This run uses the IHP SG13G2 PDK with a modified .lib file. The gates' delay, capacitance and power values were changed, so the results differ from those of the original IHP SG13G2. The other PDK files (.lef, .gds, wire RC) are unchanged.

===== src/rtl/inst_encoder.sv =====
// Encodes field-level commands into RV32I instruction words, expanding LI into one or two words.
// Registered output, one-cycle latency; valid/ready with combinational cmd_ready_o for 1 word/cycle streaming.
module inst_encoder (
    input  logic        clk_i,
    input  logic        rst_ni,
    input  logic        cmd_valid_i,
    output logic        cmd_ready_o,
    input  logic [3:0]  cmd_kind_i,
    input  logic [2:0]  funct3_i,
    input  logic        funct7b5_i,
    input  logic [4:0]  rs1_i,
    input  logic [4:0]  rs2_i,
    input  logic [4:0]  rd_i,
    input  logic [31:0] imm_i,
    input  logic [11:0] csr_addr_i,
    output logic        inst_valid_o,
    input  logic        inst_ready_i,
    output logic [31:0] inst_o,
    output logic        inst_last_o,
    output logic        e_illegal_cmd_o
);

    localparam logic [3:0] K_LUI = 4'd0, K_AUIPC = 4'd1, K_JAL = 4'd2, K_JALR = 4'd3,
                           K_BRANCH = 4'd4, K_LOAD = 4'd5, K_STORE = 4'd6, K_OPIMM = 4'd7,
                           K_OP = 4'd8, K_FENCE = 4'd9, K_SYSTEM = 4'd10, K_LI = 4'd11,
                           K_NOP = 4'd12;

    localparam logic [6:0] OPC_LUI = 7'b0110111, OPC_AUIPC = 7'b0010111, OPC_JAL = 7'b1101111,
                           OPC_JALR = 7'b1100111, OPC_BRANCH = 7'b1100011, OPC_LOAD = 7'b0000011,
                           OPC_STORE = 7'b0100011, OPC_OPIMM = 7'b0010011, OPC_OP = 7'b0110011,
                           OPC_SYSTEM = 7'b1110011;

    typedef enum logic [1:0] {S_IDLE, S_OUT_LAST, S_OUT_FIRST} state_t;

    state_t      state_q, state_d;
    logic [31:0] inst_q, inst_d;
    logic [31:0] pend_q, pend_d;
    logic        illegal_q, illegal_d;

    logic [31:0] enc_word1, enc_word2, li_sum;
    logic        enc_two, enc_illegal;
    logic        i_ok, j_ok, b_ok, accept;

    // Range checks: upper bits must be a pure sign extension of the encodable field.
    assign i_ok   = (&imm_i[31:11]) || !(|imm_i[31:11]);
    assign j_ok   = (&imm_i[31:20]) || !(|imm_i[31:20]);
    assign b_ok   = (&imm_i[31:12]) || !(|imm_i[31:12]);
    assign li_sum = imm_i + 32'h0000_0800;

    always_comb begin
        enc_word1   = 32'h0;
        enc_word2   = 32'h0;
        enc_two     = 1'b0;
        enc_illegal = 1'b0;
        case (cmd_kind_i)
            K_LUI, K_AUIPC: begin
                enc_word1   = {imm_i[31:12], rd_i, (cmd_kind_i == K_LUI) ? OPC_LUI : OPC_AUIPC};
                enc_illegal = |imm_i[11:0];
            end
            K_JAL: begin
                enc_word1   = {imm_i[20], imm_i[10:1], imm_i[11], imm_i[19:12], rd_i, OPC_JAL};
                enc_illegal = imm_i[0] || !j_ok;
            end
            K_BRANCH: begin
                enc_word1   = {imm_i[12], imm_i[10:5], rs2_i, rs1_i, funct3_i, imm_i[4:1], imm_i[11], OPC_BRANCH};
                enc_illegal = imm_i[0] || !b_ok || (funct3_i == 3'b010) || (funct3_i == 3'b011);
            end
            K_JALR: begin
                enc_word1   = {imm_i[11:0], rs1_i, funct3_i, rd_i, OPC_JALR};
                enc_illegal = !i_ok || (funct3_i != 3'b000);
            end
            K_LOAD: begin
                enc_word1   = {imm_i[11:0], rs1_i, funct3_i, rd_i, OPC_LOAD};
                enc_illegal = !i_ok || (funct3_i == 3'b011) || (funct3_i == 3'b110) || (funct3_i == 3'b111);
            end
            K_STORE: begin
                enc_word1   = {imm_i[11:5], rs2_i, rs1_i, funct3_i, imm_i[4:0], OPC_STORE};
                enc_illegal = !i_ok || (funct3_i > 3'b010);
            end
            K_OPIMM: begin
                if (funct3_i == 3'b001 || funct3_i == 3'b101) begin
                    enc_word1   = {1'b0, funct7b5_i, 5'b0, imm_i[4:0], rs1_i, funct3_i, rd_i, OPC_OPIMM};
                    enc_illegal = (funct3_i == 3'b001) && funct7b5_i;
                end else begin
                    enc_word1   = {imm_i[11:0], rs1_i, funct3_i, rd_i, OPC_OPIMM};
                    enc_illegal = !i_ok;
                end
            end
            K_OP: begin
                enc_word1   = {1'b0, funct7b5_i, 5'b0, rs2_i, rs1_i, funct3_i, rd_i, OPC_OP};
                enc_illegal = funct7b5_i && (funct3_i != 3'b000) && (funct3_i != 3'b101);
            end
            K_FENCE: enc_word1 = 32'h0FF0_000F;
            K_NOP:   enc_word1 = 32'h0000_0013;
            K_SYSTEM: begin
                if (funct3_i == 3'b000) begin
                    enc_word1   = {csr_addr_i, 5'b0, 3'b000, 5'b0, OPC_SYSTEM};
                    enc_illegal = (csr_addr_i != 12'h000) && (csr_addr_i != 12'h001) && (csr_addr_i != 12'h302);
                end else begin
                    enc_word1   = {csr_addr_i, rs1_i, funct3_i, rd_i, OPC_SYSTEM};
                    enc_illegal = (funct3_i == 3'b100);
                end
            end
            K_LI: begin
                if (i_ok) begin
                    enc_word1 = {imm_i[11:0], 5'b0, 3'b000, rd_i, OPC_OPIMM};
                end else begin
                    enc_word1 = {li_sum[31:12], rd_i, OPC_LUI};
                    enc_word2 = {imm_i[11:0], rd_i, 3'b000, rd_i, OPC_OPIMM};
                    enc_two   = |imm_i[11:0];
                end
            end
            default: enc_illegal = 1'b1;
        endcase
    end

    assign inst_valid_o    = (state_q != S_IDLE);
    assign inst_last_o     = (state_q == S_OUT_LAST);
    assign inst_o          = inst_q;
    assign e_illegal_cmd_o = illegal_q;
    assign cmd_ready_o     = !inst_valid_o || (inst_last_o && inst_ready_i);
    assign accept          = cmd_valid_i && cmd_ready_o;

    always_comb begin
        state_d   = state_q;
        inst_d    = inst_q;
        pend_d    = pend_q;
        illegal_d = 1'b0;
        if (state_q == S_OUT_FIRST && inst_ready_i) begin
            state_d = S_OUT_LAST;
            inst_d  = pend_q;
        end else if (accept) begin
            if (enc_illegal) begin
                state_d   = S_IDLE;
                illegal_d = 1'b1;
            end else begin
                state_d = enc_two ? S_OUT_FIRST : S_OUT_LAST;
                inst_d  = enc_word1;
                pend_d  = enc_word2;
            end
        end else if (state_q == S_OUT_LAST && inst_ready_i) begin
            state_d = S_IDLE;
        end
    end

    always_ff @(posedge clk_i or negedge rst_ni) begin
        if (!rst_ni) begin
            state_q   <= S_IDLE;
            inst_q    <= 32'h0;
            pend_q    <= 32'h0;
            illegal_q <= 1'b0;
        end else begin
            state_q   <= state_d;
            inst_q    <= inst_d;
            pend_q    <= pend_d;
            illegal_q <= illegal_d;
        end
    end

endmodule

===== config.mk =====
export PLATFORM = ihp-sg13g2
export DESIGN_NAME = inst_encoder
export DESIGN_NICKNAME = d
export VERILOG_FILES = /design/src/rtl/inst_encoder.sv
export SDC_FILE = /design/constraint.sdc
export NUM_CORES = 1
export LEC_CHECK = 0
export BUFFER_PORTS_ARGS = -buffer_cell sg13g2_buf_2
export CAP_MARGIN = 25
export CORE_MARGIN = 20
export CORE_UTILIZATION = 29
export DETAILED_ROUTE_END_ITERATION = 10
export LIB_FILES = /design/modified/sg13g2_stdcell_typ_1p20V_25C.lib
export PLACE_DENSITY = 0.45
export SYNTH_ARGS = -nofsm -noshare
export SYNTH_HDL_FRONTEND = slang
export SYNTH_SLANG_ARGS = --single-unit
export TNS_END_PERCENT = 100

===== constraint.sdc =====
create_clock -name clk_i -period 3.05 [get_ports clk_i]
set_input_delay 0.61 -clock clk_i [delete_from_list [all_inputs] [get_ports clk_i]]
set_output_delay 0.61 -clock clk_i [all_outputs]
set_load 0.02 [all_outputs]

===== ihp-sg13g2_excerpts/config.mk =====
# From ihp-sg13g2/config.mk (excerpt)
# The design's config.mk overrides what is set with ?=.
export DONT_USE_CELLS += \
sg13g2_lgcp_1 \
sg13g2_sighold \
sg13g2_slgcp_1 \
sg13g2_dfrbp_2
export MIN_ROUTING_LAYER    ?= Metal2
export MAX_ROUTING_LAYER    ?= Metal5

===== ihp-sg13g2_excerpts/tech.lef =====
# From ihp-sg13g2/lef/sg13g2_tech.lef (excerpt)
LAYER Metal2
  TYPE ROUTING ;
  DIRECTION VERTICAL ;
  PITCH 0.48 ;
  WIDTH 0.20 ;
END Metal2
LAYER Metal3
  TYPE ROUTING ;
  DIRECTION HORIZONTAL ;
  PITCH 0.42 ;
  WIDTH 0.20 ;
END Metal3
LAYER Metal4
  TYPE ROUTING ;
  DIRECTION VERTICAL ;
  PITCH 0.48 ;
  WIDTH 0.20 ;
END Metal4
LAYER Metal5
  TYPE ROUTING ;
  DIRECTION HORIZONTAL ;
  PITCH 0.42 ;
  WIDTH 0.20 ;
END Metal5
# From ihp-sg13g2/lef/sg13g2_stdcell.lef (excerpt)
SITE CoreSite
  CLASS CORE ;
  SIZE 0.48 BY 3.78 ;
END CoreSite

===== ihp-sg13g2_excerpts/setRC.tcl =====
# From ihp-sg13g2/setRC.tcl (excerpt)
# Resistance in kohm and capacitance in pF, per um of wire. Final timing uses extracted values instead.
set_layer_rc -layer Metal2 -resistance 2.53519E-03 -capacitance 1.69121E-04
set_layer_rc -layer Metal3 -resistance 1.54329E-03 -capacitance 1.82832E-04
set_layer_rc -layer Metal4 -resistance 6.31424E-04 -capacitance 1.66454E-04
set_layer_rc -layer Metal5 -resistance 6.84051E-04 -capacitance 8.57431E-05
set_wire_rc -signal -resistance 2.07259E-03 -capacitance 1.73072E-04
set_wire_rc -clock -resistance 2.48603E-03 -capacitance 1.44812E-04

===== ihp-sg13g2_excerpts/modified/cells.lib =====
/* modified .lib (not the original values) */
/* Excerpt of the modified library that the flow read. It holds, for a selection of cell families,
   the type with the most instances after synthesis of the first run. It also covers part of the
   worst setup path after layout of the first run. Some of that path's arcs have their delay table,
   with only the index points near the path's slews and loads. The other tables are samples, cut to
   their first index points. Other cells, attributes and tables are omitted. */
/* /design/modified/sg13g2_stdcell_typ_1p20V_25C.lib (modified) */
library (sg13g2_stdcell_typ_1p20V_25C) {
  delay_model : table_lookup;
  capacitive_load_unit (1,pf);
  leakage_power_unit : "1pW";
  time_unit : "1ns";
  voltage_unit : "1V";
  nom_voltage : 1.2;
  power_lut_template (POWER_7x7ds1) {
    variable_1 : input_transition_time;
    variable_2 : total_output_net_capacitance;
  }
  lu_table_template (TIMING_DELAY_7x7ds1) {
    variable_1 : input_net_transition;
    variable_2 : total_output_net_capacitance;
  }
  power_lut_template (passive_POWER_7x1ds1) {
    variable_1 : input_transition_time;
  }
  cell (sg13g2_a22oi_1) {
    area : 10.8486;
    cell_leakage_power : 161.083;
    pin (Y) {
      direction : "output";
      function : "!((A1*A2)+(B1*B2))";
      timing () {
        related_pin : "A1";
        timing_sense : negative_unate;
        timing_type : combinational;
        cell_rise (TIMING_DELAY_7x7ds1) {
          index_1 ("0.0186, 0.0966, 0.174");
          index_2 ("0.001, 0.0234, 0.039");
          values ( \
            "0.0567791, 0.194827, 0.289528", \
            "0.0861294, 0.229799, 0.324891", \
            "0.103583, 0.258908, 0.354851" \
          );
        }
      }
    }
    pin (A1) {
      direction : "input";
      capacitance : 0.00304154;
    }
    pin (A2) {
      direction : "input";
      capacitance : 0.00303378;
    }
    pin (B1) {
      direction : "input";
      capacitance : 0.00297711;
    }
    pin (B2) {
      direction : "input";
      capacitance : 0.00295508;
    }
  }
  cell (sg13g2_and2_1) {
    area : 9.072;
    cell_leakage_power : 286.229;
    pin (X) {
      direction : "output";
      function : "(A*B)";
    }
    pin (A) {
      direction : "input";
      capacitance : 0.00188149;
    }
    pin (B) {
      direction : "input";
      capacitance : 0.00187673;
    }
  }
  cell (sg13g2_and4_1) {
    area : 14.5152;
    pin (X) {
      direction : "output";
      function : "(A*B*C*D)";
      timing () {
        related_pin : "A";
        timing_sense : positive_unate;
        timing_type : combinational;
        cell_rise (TIMING_DELAY_7x7ds1) {
          index_1 ("0.0186, 0.0966");
          index_2 ("0.001, 0.0234, 0.039");
          values ( \
            "0.124023, 0.214348, 0.264018", \
            "0.156807, 0.24788, 0.297461" \
          );
        }
      }
    }
    pin (A) {
      direction : "input";
      capacitance : 0.00175363;
    }
    pin (B) {
      direction : "input";
      capacitance : 0.00184688;
    }
    pin (C) {
      direction : "input";
      capacitance : 0.00184348;
    }
    pin (D) {
      direction : "input";
      capacitance : 0.00184937;
    }
  }
  cell (sg13g2_buf_1) {
    area : 7.2576;
    cell_leakage_power : 184.229;
    pin (X) {
      direction : "output";
      function : "A";
      timing () {
        related_pin : "A";
        timing_sense : positive_unate;
        timing_type : combinational;
        cell_fall (TIMING_DELAY_7x7ds1) {
          index_1 ("0.3294, 0.6408");
          index_2 ("0.0234, 0.039, 0.0648");
          values ( \
            "0.177076, 0.208892, 0.26136", \
            "0.215918, 0.247766, 0.300109" \
          );
        }
      }
    }
    pin (A) {
      direction : "input";
      capacitance : 0.00178808;
    }
  }
  cell (sg13g2_dfrbpq_1) {
    area : 48.9888;
    cell_leakage_power : 571.778;
    pin (Q) {
      direction : "output";
      function : "IQ";
      timing () {
        related_pin : "CLK";
        timing_sense : non_unate;
        timing_type : rising_edge;
        cell_rise (TIMING_DELAY_7x7ds1) {
          index_1 ("0.0186, 0.0966");
          index_2 ("0.001, 0.0234");
          values ( \
            "0.234468, 0.332334", \
            "0.290824, 0.389553" \
          );
        }
      }
    }
    pin (CLK) {
      direction : "input";
      capacitance : 0.00224344;
      internal_power () {
        rise_power (passive_POWER_7x1ds1) {
          index_1 ("0.0186, 0.0966, 0.174");
          values ( \
            "0.00994212, 0.00959445, 0.00961821" \
          );
        }
      }
    }
    pin (D) {
      direction : "input";
      capacitance : 0.00114989;
    }
    pin (RESET_B) {
      direction : "input";
      capacitance : 0.00412019;
    }
    ff (IQ,IQN) {
      clear : "RESET_B'";
      clocked_on : "CLK";
      next_state : "D";
    }
  }
  cell (sg13g2_inv_1) {
    area : 5.4432;
    cell_leakage_power : 110.886;
    pin (Y) {
      direction : "output";
      function : "!(A)";
      timing () {
        related_pin : "A";
        timing_sense : negative_unate;
        timing_type : combinational;
        cell_rise (TIMING_DELAY_7x7ds1) {
          index_1 ("0.0186, 0.0966");
          index_2 ("0.001, 0.0234, 0.039");
          values ( \
            "0.0281736, 0.116309, 0.175548", \
            "0.0545718, 0.174509, 0.236109" \
          );
        }
      }
    }
    pin (A) {
      direction : "input";
      capacitance : 0.00301082;
    }
  }
  cell (sg13g2_mux2_1) {
    area : 18.144;
    cell_leakage_power : 367.045;
    pin (X) {
      direction : "output";
      function : "(!S*A0)+(S*A1)";
      timing () {
        related_pin : "A0";
        timing_sense : positive_unate;
        timing_type : combinational;
        cell_rise (TIMING_DELAY_7x7ds1) {
          index_1 ("0.0186, 0.0966");
          index_2 ("0.001, 0.0234, 0.039");
          values ( \
            "0.0777625, 0.147273, 0.190965", \
            "0.112718, 0.182556, 0.226343" \
          );
        }
      }
    }
    pin (A0) {
      direction : "input";
      capacitance : 0.0025303;
    }
    pin (A1) {
      direction : "input";
      capacitance : 0.002625;
    }
    pin (S) {
      direction : "input";
      capacitance : 0.00459578;
    }
  }
  cell (sg13g2_nand3_1) {
    area : 9.072;
    cell_leakage_power : 137.752;
    pin (Y) {
      direction : "output";
      function : "!(A*B*C)";
      internal_power () {
        related_pin : "C";
        rise_power (POWER_7x7ds1) {
          index_1 ("0.0186, 0.0966, 0.174");
          index_2 ("0.001, 0.0234");
          values ( \
            "0.00323643, 0.00325284", \
            "0.00294427, 0.00310601", \
            "0.00302668, 0.00302839" \
          );
        }
      }
    }
    pin (A) {
      direction : "input";
      capacitance : 0.00267819;
    }
    pin (B) {
      direction : "input";
      capacitance : 0.00279883;
    }
    pin (C) {
      direction : "input";
      capacitance : 0.00277063;
    }
  }
  cell (sg13g2_nand4_1) {
    area : 10.8864;
    pin (Y) {
      direction : "output";
      function : "!(A*B*C*D)";
      timing () {
        related_pin : "C";
        timing_sense : negative_unate;
        timing_type : combinational;
        cell_fall (TIMING_DELAY_7x7ds1) {
          index_1 ("0.0186, 0.0966");
          index_2 ("0.001, 0.0234");
          values ( \
            "0.0966114, 0.313679", \
            "0.127905, 0.350264" \
          );
        }
      }
    }
    pin (A) {
      direction : "input";
      capacitance : 0.00267006;
    }
    pin (B) {
      direction : "input";
      capacitance : 0.00279962;
    }
    pin (C) {
      direction : "input";
      capacitance : 0.00281704;
    }
    pin (D) {
      direction : "input";
      capacitance : 0.00278939;
    }
  }
  cell (sg13g2_nor2_1) {
    area : 7.2576;
    cell_leakage_power : 133.507;
    pin (Y) {
      direction : "output";
      function : "!(A+B)";
      timing () {
        related_pin : "A";
        timing_sense : negative_unate;
        timing_type : combinational;
        cell_rise (TIMING_DELAY_7x7ds1) {
          index_1 ("0.0186, 0.0966");
          index_2 ("0.001, 0.0234, 0.039");
          values ( \
            "0.0432063, 0.178105, 0.270577", \
            "0.0675789, 0.210161, 0.302945" \
          );
        }
      }
    }
    pin (A) {
      direction : "input";
      capacitance : 0.00218929;
    }
    pin (B) {
      direction : "input";
      capacitance : 0.00210172;
    }
  }
  cell (sg13g2_o21ai_1) {
    area : 9.072;
    cell_leakage_power : 191.226;
    pin (Y) {
      direction : "output";
      function : "!((A1+A2)*B1)";
      timing () {
        related_pin : "A1";
        timing_sense : negative_unate;
        timing_type : combinational;
        cell_rise (TIMING_DELAY_7x7ds1) {
          index_1 ("0.0186, 0.0966");
          index_2 ("0.001, 0.0234");
          values ( \
            "0.070852, 0.237045", \
            "0.101069, 0.271394" \
          );
        }
      }
      internal_power () {
        related_pin : "B1";
        rise_power (POWER_7x7ds1) {
          index_1 ("0.0186, 0.0966, 0.174");
          index_2 ("0.001, 0.0234");
          values ( \
            "0.00132913, 0.00173218", \
            "0.00120876, 0.00154695", \
            "0.00132513, 0.00143342" \
          );
        }
      }
    }
    pin (A1) {
      direction : "input";
      capacitance : 0.00279839;
    }
    pin (A2) {
      direction : "input";
      capacitance : 0.0027727;
    }
    pin (B1) {
      direction : "input";
      capacitance : 0.00266399;
    }
  }
  cell (sg13g2_or2_1) {
    area : 9.072;
    cell_leakage_power : 268.854;
    pin (X) {
      direction : "output";
      function : "(A+B)";
    }
    pin (A) {
      direction : "input";
      capacitance : 0.00264156;
    }
    pin (B) {
      direction : "input";
      capacitance : 0.00245792;
    }
  }
  cell (sg13g2_or4_1) {
    area : 14.5152;
    pin (X) {
      direction : "output";
      function : "(A+B+C+D)";
      timing () {
        related_pin : "C";
        timing_sense : positive_unate;
        timing_type : combinational;
        cell_fall (TIMING_DELAY_7x7ds1) {
          index_1 ("0.174, 0.3294");
          index_2 ("0.001, 0.0234");
          values ( \
            "0.347567, 0.491222", \
            "0.402982, 0.551496" \
          );
        }
      }
    }
    pin (A) {
      direction : "input";
      capacitance : 0.002769;
    }
    pin (B) {
      direction : "input";
      capacitance : 0.00267195;
    }
    pin (C) {
      direction : "input";
      capacitance : 0.0026369;
    }
    pin (D) {
      direction : "input";
      capacitance : 0.00254905;
    }
  }
  cell (sg13g2_xor2_1) {
    area : 14.5152;
    cell_leakage_power : 210.691;
    pin (X) {
      direction : "output";
      function : "(A^B)";
      timing () {
        related_pin : "A";
        timing_sense : non_unate;
        timing_type : combinational;
        cell_rise (TIMING_DELAY_7x7ds1) {
          index_1 ("0.0186, 0.0966");
          index_2 ("0.001, 0.0234");
          values ( \
            "0.0786931, 0.255494", \
            "0.117035, 0.299848" \
          );
        }
      }
    }
    pin (A) {
      direction : "input";
      capacitance : 0.00545801;
    }
    pin (B) {
      direction : "input";
      capacitance : 0.00487883;
    }
  }
}

# results with the modified .lib
; ---- The excerpt's cells in the synthesized netlist of the first run
[synth_cell_usage]
columns = lib_cell, n, total_area_um2
row1 = o21ai_1, 69, 626.0
row2 = nand3_1, 53, 480.8
row3 = dfrbpq_1, 52, 2547.4
row4 = buf_1, 45, 326.6
row5 = inv_1, 34, 185.1
row6 = a22oi_1, 26, 282.1
row7 = nor2_1, 21, 152.4
row8 = and2_1, 17, 154.2
row9 = nand4_1, 7, 76.2
row10 = xor2_1, 6, 87.1
row11 = and4_1, 5, 72.6
row12 = or2_1, 5, 45.4
row13 = mux2_1, 2, 36.3
row14 = or4_1, 2, 29.0
row15 = types not in the excerpt (17), 182, 2053.9
row16 = total, 526, 7155.0

; ---- Slew, load and delay along the final worst setup path of the first run
; With extracted wires. A load is pins plus wire; the timer also models wire resistance, so a delay can differ from the table's value at that load.
[layout_launch]
path_type = in2reg
input_arrival_ns = 0.6100
[layout_arcs]
columns = lib_cell, pins, edges, input_wire_delay_ns, input_transition_ns, load_pF, arc_delay_ns
row1 = buf_2, A->X, rise->rise, 0.0000, 0.0001, 0.0234, 0.0738
row2 = nand4_1, C->Y, rise->fall, 0.0003, 0.0515, 0.0219, 0.3140
row3 = or4_1, C->X, fall->fall, 0.0006, 0.3229, 0.0044, 0.4233
row4 = o21ai_1, A1->Y, fall->rise, 0.0000, 0.0821, 0.0034, 0.1136
row5 = or2_1, B->X, rise->rise, 0.0000, 0.0996, 0.0022, 0.1478
row6 = and4_1, A->X, rise->rise, 0.0000, 0.0408, 0.0109, 0.1734
row7 = nand2_1, A->Y, rise->fall, 0.0001, 0.0744, 0.0511, 0.3260
row8 = buf_1, A->X, fall->fall, 0.0009, 0.3633, 0.0268, 0.1880
row9 = nand3_1, B->Y, fall->rise, 0.0001, 0.0843, 0.0064, 0.0868
row10 = nand3_1, C->Y, rise->fall, 0.0001, 0.0706, 0.0060, 0.1282
[layout_path_end]
arrival_time_ns = 2.5873
required_ns = 2.9914
path_slack_ns = 0.4041

# results with the modified .lib
==> results of run 1 <==
-- power groups by stage --
| stage | clock (uW) | combinational (uW) | sequential (uW) |
|---|---|---|---|
| 6_report | 350 | 704 | 1180 |
| 2_1_floorplan | 0 | 364 | 1270 |
| 5_1_grt | 377 | 779 | 1200 |
| 3_3_place_gp | 0 | 711 | 1190 |
| 3_5_place_dp | 0 | 718 | 1190 |
| 4_1_cts | 355 | 719 | 1190 |
-- worst max-delay path by stage --
stage	slack, ns	cells past startpoint	end
3_3_place_gp	0.32	10	inst_o[17]
2_1_floorplan	0.80	12	pend_q[22]
6_report	0.40	10	inst_o[9]
4_1_cts	0.43	10	inst_o[9]
3_5_place_dp	0.27	10	inst_o[9]
5_1_grt	0.31	10	inst_o[18]
-- logic make-up (layout without fill, tap and decap cells) --
logic type | count (synthesis) | in the layout | share of synthesized area [%]
and+or+nand+nor | 218 | 218 | 27.4
DFF | 52 | 52 | 35.6
AOI/OAI and AO/OA | 147 | 147 | 21.6
muxes | 2 | 2 | 0.507
buffers and inverters | 97 | 202 | 12.9
xor gates and xnor gates | 10 | 10 | 2.03
-- area by class of cell --
type / count / area (um2)
sequential: 52 / 2550
multi-input combinational: 377 / 3690
timing repair buffer: 155 / 1320
inverter: 34 / 185
fill: 1638 / 15700
clock buffer: 13 / 249
-- Yosys cell counts (all sizes together), types with 5 or more instances --
| cell type | number | area (um2) |
|---|---|---|
| o21ai | 69 | 626 |
| buf | 63 | 735 |
| nand3 | 53 | 481 |
| dfrbpq | 52 | 2550 |
| nand2 | 47 | 341 |
| inv | 34 | 185 |
| a22oi | 26 | 282 |
| a221oi | 23 | 334 |
| nor2 | 23 | 174 |
| a21oi | 18 | 163 |
| and2 | 17 | 154 |
| nor3 | 17 | 161 |
| nor4 | 15 | 163 |
| nor2b | 13 | 118 |
| a21o | 11 | 140 |
| nand2b | 9 | 81.6 |
| nand4 | 7 | 76.2 |
| xor2 | 6 | 87.1 |
| and4 | 5 | 72.6 |
| or2 | 5 | 45.4 |
-- sequential cells by signal, summed over array words and instances (netlist names) --
signal,flops
e_illegal_cmd_o,1
inst_o,31
pend_q,18
state_q,2
-- metrics by stage --
| stage | cells | hold slack, ns | total power [uW] | setup WS, ns | area [um2] |
|---|---|---|---|---|---|
| 6_report | 631 | 0.414 | 2230 | 0.404 | 7990 |
| 2_1_floorplan | 526 | 0.393 | 1640 | 0.803 | 7160 |
| 5_1_grt | 631 | 0.435 | 2360 | 0.310 | 7990 |
| 3_3_place_gp | 618 | 0.407 | 1900 | 0.323 | 7740 |
| 3_5_place_dp | 618 | 0.407 | 1910 | 0.270 | 7740 |
| 4_1_cts | 631 | 0.419 | 2260 | 0.434 | 7990 |
-- routing by layer --
metal	up-vias	wire (um)
Metal5	-	0
Metal4	0	776
Metal3	81	9720
Metal2	1952	10800
Metal1	2116	-
-- placed cells by master (no fill, tap or decap) --
cell type and n:
sg13g2_buf_2 110, sg13g2_o21ai_1 69, sg13g2_nand3_1 53, sg13g2_dfrbpq_1 52, sg13g2_buf_1 49, sg13g2_nand2_1 47
sg13g2_inv_1 34, sg13g2_a22oi_1 26, sg13g2_a221oi_1 23, sg13g2_nor2_1 21, sg13g2_a21oi_1 18, sg13g2_and2_1 17
sg13g2_nor3_1 16, sg13g2_nor4_1 15, sg13g2_nor2b_1 13, sg13g2_a21o_1 11, sg13g2_nand2b_1 9, sg13g2_buf_8 9
sg13g2_nand4_1 7, sg13g2_xor2_1 6, sg13g2_or2_1 5, sg13g2_and4_1 5, sg13g2_xnor2_1 4, sg13g2_nand3b_1 3
sg13g2_or4_1 2, sg13g2_and3_1 2, sg13g2_nor2_2 2, sg13g2_mux2_1 2, sg13g2_nor3_2 1
-- worst min-delay path, cell delays in order, from the launching register on --
cell,delay (ns)
sg13g2_dfrbpq_1,0.26
sg13g2_nand3_1,0.06
sg13g2_o21ai_1,0.05
==> flow_summary.ini, run 1 <==
[cells_and_area]
num_antenna_cells = 0
areaGrowthSynthToFinish_pct = 11.6
post-route-util_pct = 33.8
nets = 700
post_route_cells_drive_above_1_share_pct = 19.3

[detailed_routing]
final_antenna_violating_net_count = 0
wl_per_instance_um = 33.7
drt_iter0_markers = 220
drtPass1Iterations = 4
routed_via_density = 6.58
route.final.wire_length_um = 21300
route.vias.total = 4149
drt_drc_violations_left = 0

[hold_path]
whs_endpoint = inst_o[12]
min_path_type = register to register
worst_hold_startpoint = inst_o[12]
hold-path-cell-count = 2

[power_and_ir_drop]
netSwitchingFraction_pct = 28.9
ir_drop_v = 0.00224
p_int_uw = 1590
seqPwrFrac_pct = 52.8
power_switching_uw = 645
clockPowerShare_pct = 15.7
power_frac_comb_pct = 31.5
leakage_uw = 1.39
power.density_nw_per_um2 = 280

[place]
dpl.hpwl_um = 17700
place.gp.congestion = 0.519
port-buffer-count = 106

[critical_path]
timing.critical_path.cells = buf_2 -> nand4_1 -> or4_1 -> o21ai_1 -> or2_1 -> and4_1 -> nand2_1 -> buf_1 -> nand3_1 -> nand3_1
r2r_setup_slack_ns = 1.15
worst_path_largest_cell_delay_ns = 0.42
crit_path_frequent_cell = sg13g2_nand3_1
critical_path_buf_inv_count = 2
criticalPathCategory = primary input to register
timing.critical_path.arrival_ns = 2.59
setup.worst_path.end_class = register
worst-endpoint-required_ns = 2.99
r2r-end = inst_o[9]
crit_path_start = imm_i[16]
rr_worst_depth = 8
critical_path_peak_fanout = 8
critical_path.top_delay_family = simple AND/OR/NAND/NOR gates
critical_path.slowest_cell = sg13g2_or4_1
worst_r2r_startpoint = state_q[0]
worst_setup_start_kind = primary input

[timing]
final.period_utilization_pct = 86.8
timing_worst_slew_pin_value_ns = 0.414
timing_max_transition_violations_final = 0
number_of_max_fanout_violations_in_the_final_report = 0
grt_setup_unrepaired = false
max_clock_freq_ghz = 0.378
timing.final.hold_violations = 0
slew_headroom_pct = 83.5
fin_tns_setup_ns = 0
fin_crit_ns = 2.65
fin_skew_ns = 0.00259
finalSetupViolations = 0

[grt]
first_global_vias = 4314
use_metal2_pct = 17.3
groute.layer.metal3.usage_pct = 11.8
grt_start_max_net_pins = 9
global_route_overflow = 0
wire_length_of_the_first_global_routing_pass_um = 31400
metal4_usage_pct = 0.411
busiest_layer = Metal2
antenna_found_initial = 0
gr-usage-all-layers_pct = 7.22

[floorplanning]
fp.dieArea_um2 = 38800
dieWidth_um = 197
start_util_pct = 30.2
rows = 40
num_tap_cells = 0
die_h_um = 197
core_region_area_um2 = 23700
ios = 107

[logic_synthesis]
syn_avg_cell_area_um2 = 13.6
syn_inst = 526
seq_area_frac_synth_pct = 35.6
postSynthNetCount = 597
ys_seq_elements = 52
mappedNetlistArea_um2 = 7160
post_synth_num_cell_types = 31
synth_ff_type = sg13g2_dfrbpq_1
synth.yosys.warnings = 1

[clock_network]
h_tree_depth_reported_by_cts = 3
postcts_setup_bufs = 0
cts.hold.buffers_added = 0
clkLatencyLatePin_ns = 0.15
cts_buffers = 9
cts.repair.resized = 0
clkSlewWorstSetupHoldPaths_ns = 0.03
clock_root_buffer = sg13g2_buf_8
cts.sinks = 52
cts_tree = built
cts_max_path_buffers = 2

[status]
status = completed

[flow_run]
max_cap_viols = 0
(Power assumes the default switching activity.)
==> run 2, diff against run 1 <==
Settings changed: MAX_ROUTING_LAYER set to Metal4, TNS_END_PERCENT 100 to not set.
# results with the modified .lib
==> flow_summary.ini, run 2 (synthesis gave the netlist of run 1 again) <==
[grt]
grt_start_max_net_pins = 9
gr-usage-all-layers_pct = 10.0
antenna_found_initial = 0
global_route_overflow = 0
first_global_vias = 4348
wire_length_of_the_first_global_routing_pass_um = 31400

[place]
place.gp.congestion = 0.643
postPlaceCellArea_um2 = 7740
port-buffer-count = 106
dp.cells = 618
dpl.hpwl_um = 17700

[timing]
finalSetupViolations = 0
timing.final.hold_violations = 0
number_of_max_fanout_violations_in_the_final_report = 0
final.period_utilization_pct = 86.1
fin_tns_setup_ns = 0
max_clock_freq_ghz = 0.381
grt_setup_unrepaired = false
timing_worst_slew_pin_value_ns = 0.408
fin_skew_ns = 0.00244
timing_max_transition_violations_final = 0
slew_headroom_pct = 83.7
fin_crit_ns = 2.63

[critical_path]
criticalPathCategory = primary input to register
worst_setup_start_kind = primary input
critical_path_peak_fanout = 8
setup.worst_path.end_class = register
timing.critical_path.cells = buf_2 -> nand4_1 -> or4_1 -> o21ai_1 -> or2_1 -> and4_1 -> nand2_1 -> buf_1 -> nand3_1 -> nand3_1
r2r_setup_slack_ns = 1.16
worst_path_largest_cell_delay_ns = 0.42
worst-endpoint-required_ns = 2.99
crit_path_frequent_cell = sg13g2_nand3_1
timing.critical_path.arrival_ns = 2.57
critical_path.slowest_cell = sg13g2_or4_1

[clock_network]
postcts_setup_bufs = 0
clock_root_buffer = sg13g2_buf_8
clkSlewWorstSetupHoldPaths_ns = 0.03
cts.hold.buffers_added = 0
clkLatencyLatePin_ns = 0.15
cts.sinks = 52
h_tree_depth_reported_by_cts = 3
cts_buffers = 9
cts.repair.resized = 0
cts_max_path_buffers = 2
cts_tree = built

[floorplanning]
num_tap_cells = 0
ios = 107
rows = 40
core_region_area_um2 = 23700
die_h_um = 197
fp.dieArea_um2 = 38800
dieWidth_um = 197
start_util_pct = 30.2

[cells_and_area]
largest_register_ffs = 31
nets = 700
final_area_um2 = 7990
nFillCells = 1638
areaGrowthSynthToFinish_pct = 11.6
post_route_cells_drive_above_1_share_pct = 19.3
num_antenna_cells = 0
layout.cells.most_common = sg13g2_buf_2
final-instance-count-excl-fill = 631
most-common-layout-cells = sg13g2_buf_2 (110), sg13g2_o21ai_1 (69), sg13g2_nand3_1 (53)
post-route-util_pct = 33.8

[hold_path]
min_path_type = register to register

[detailed_routing]
final_antenna_violating_net_count = 0
drt_iter0_markers = 208
wl_per_instance_um = 33.8
drt_drc_violations_left = 0
route.vias.total = 4175
metal4_wirelength_um = 713
routed_via_density = 6.62
wire_length_on_metal2_um = 10800
route.final.wire_length_um = 21300
wl_metal3_um = 9820
drtPass1Iterations = 4

[power_and_ir_drop]
total_power_uw = 2230
leakage_uw = 1.39
power.density_nw_per_um2 = 279
ir_drop_v = 0.00224

[flow_run]
max_cap_viols = 0

[status]
status = completed
## run 2: cell counts in the layout (fill, tap and decap cells not counted)
No cell type changed its count.
## run 2: layout make-up
| type | instances | area (um2) | share of cell area [%] |
|---|---|---|---|
| Multi-Input combinational cell | 377 | 3690 | 46.2 |
| Sequential cell | 52 | 2550 | 31.9 |
| Timing Repair Buffer | 155 | 1320 | 16.5 |
| Clock buffer | 13 | 249 | 3.11 |
| Inverter | 34 | 185 | 2.32 |
## run 2: layer usage
metal | up-vias | GRT usage, % | share of wire [%]
Metal1 | 2115 | - | -
Metal5 | - | - | 0
Metal3 | 80 | 11.6 | 46
Metal4 | 0 | 0.411 | 3.3
Metal2 | 1980 | 17.6 | 51
## run 2: path summary, 6_finish.rpt
kind / end / start / cells after the start
max reg2reg: inst_o[9] / state_q[0] / 8
min reg2reg: inst_o[12] / inst_o[12] / 2
min in group asynchronous: inst_o[18] / rst_ni / 1
max: inst_o[9] / imm_i[16] / 10
max in group asynchronous: state_q[1] / rst_ni / 4
min: inst_o[12] / inst_o[12] / 2
## run 2: per-stage QoR
step	hold WS, ns	setup WS, ns
2_1_floorplan	0.393	0.803
3_3_place_gp	0.407	0.323
3_5_place_dp	0.407	0.270
4_1_cts	0.419	0.434
5_1_grt	0.435	0.307
6_report	0.414	0.425
## run 2: power breakdown
part,switching (uW),internal [uW]
registers,71.3,1110
logic,421,281
clock network,150,199
total,643,1590
## run 2: worst max-delay path, delay by kind of cell
kind	cells	cell delay, ns
simple gates	7	1.59
buf+inv	2	0.26
compound gates	1	0.11
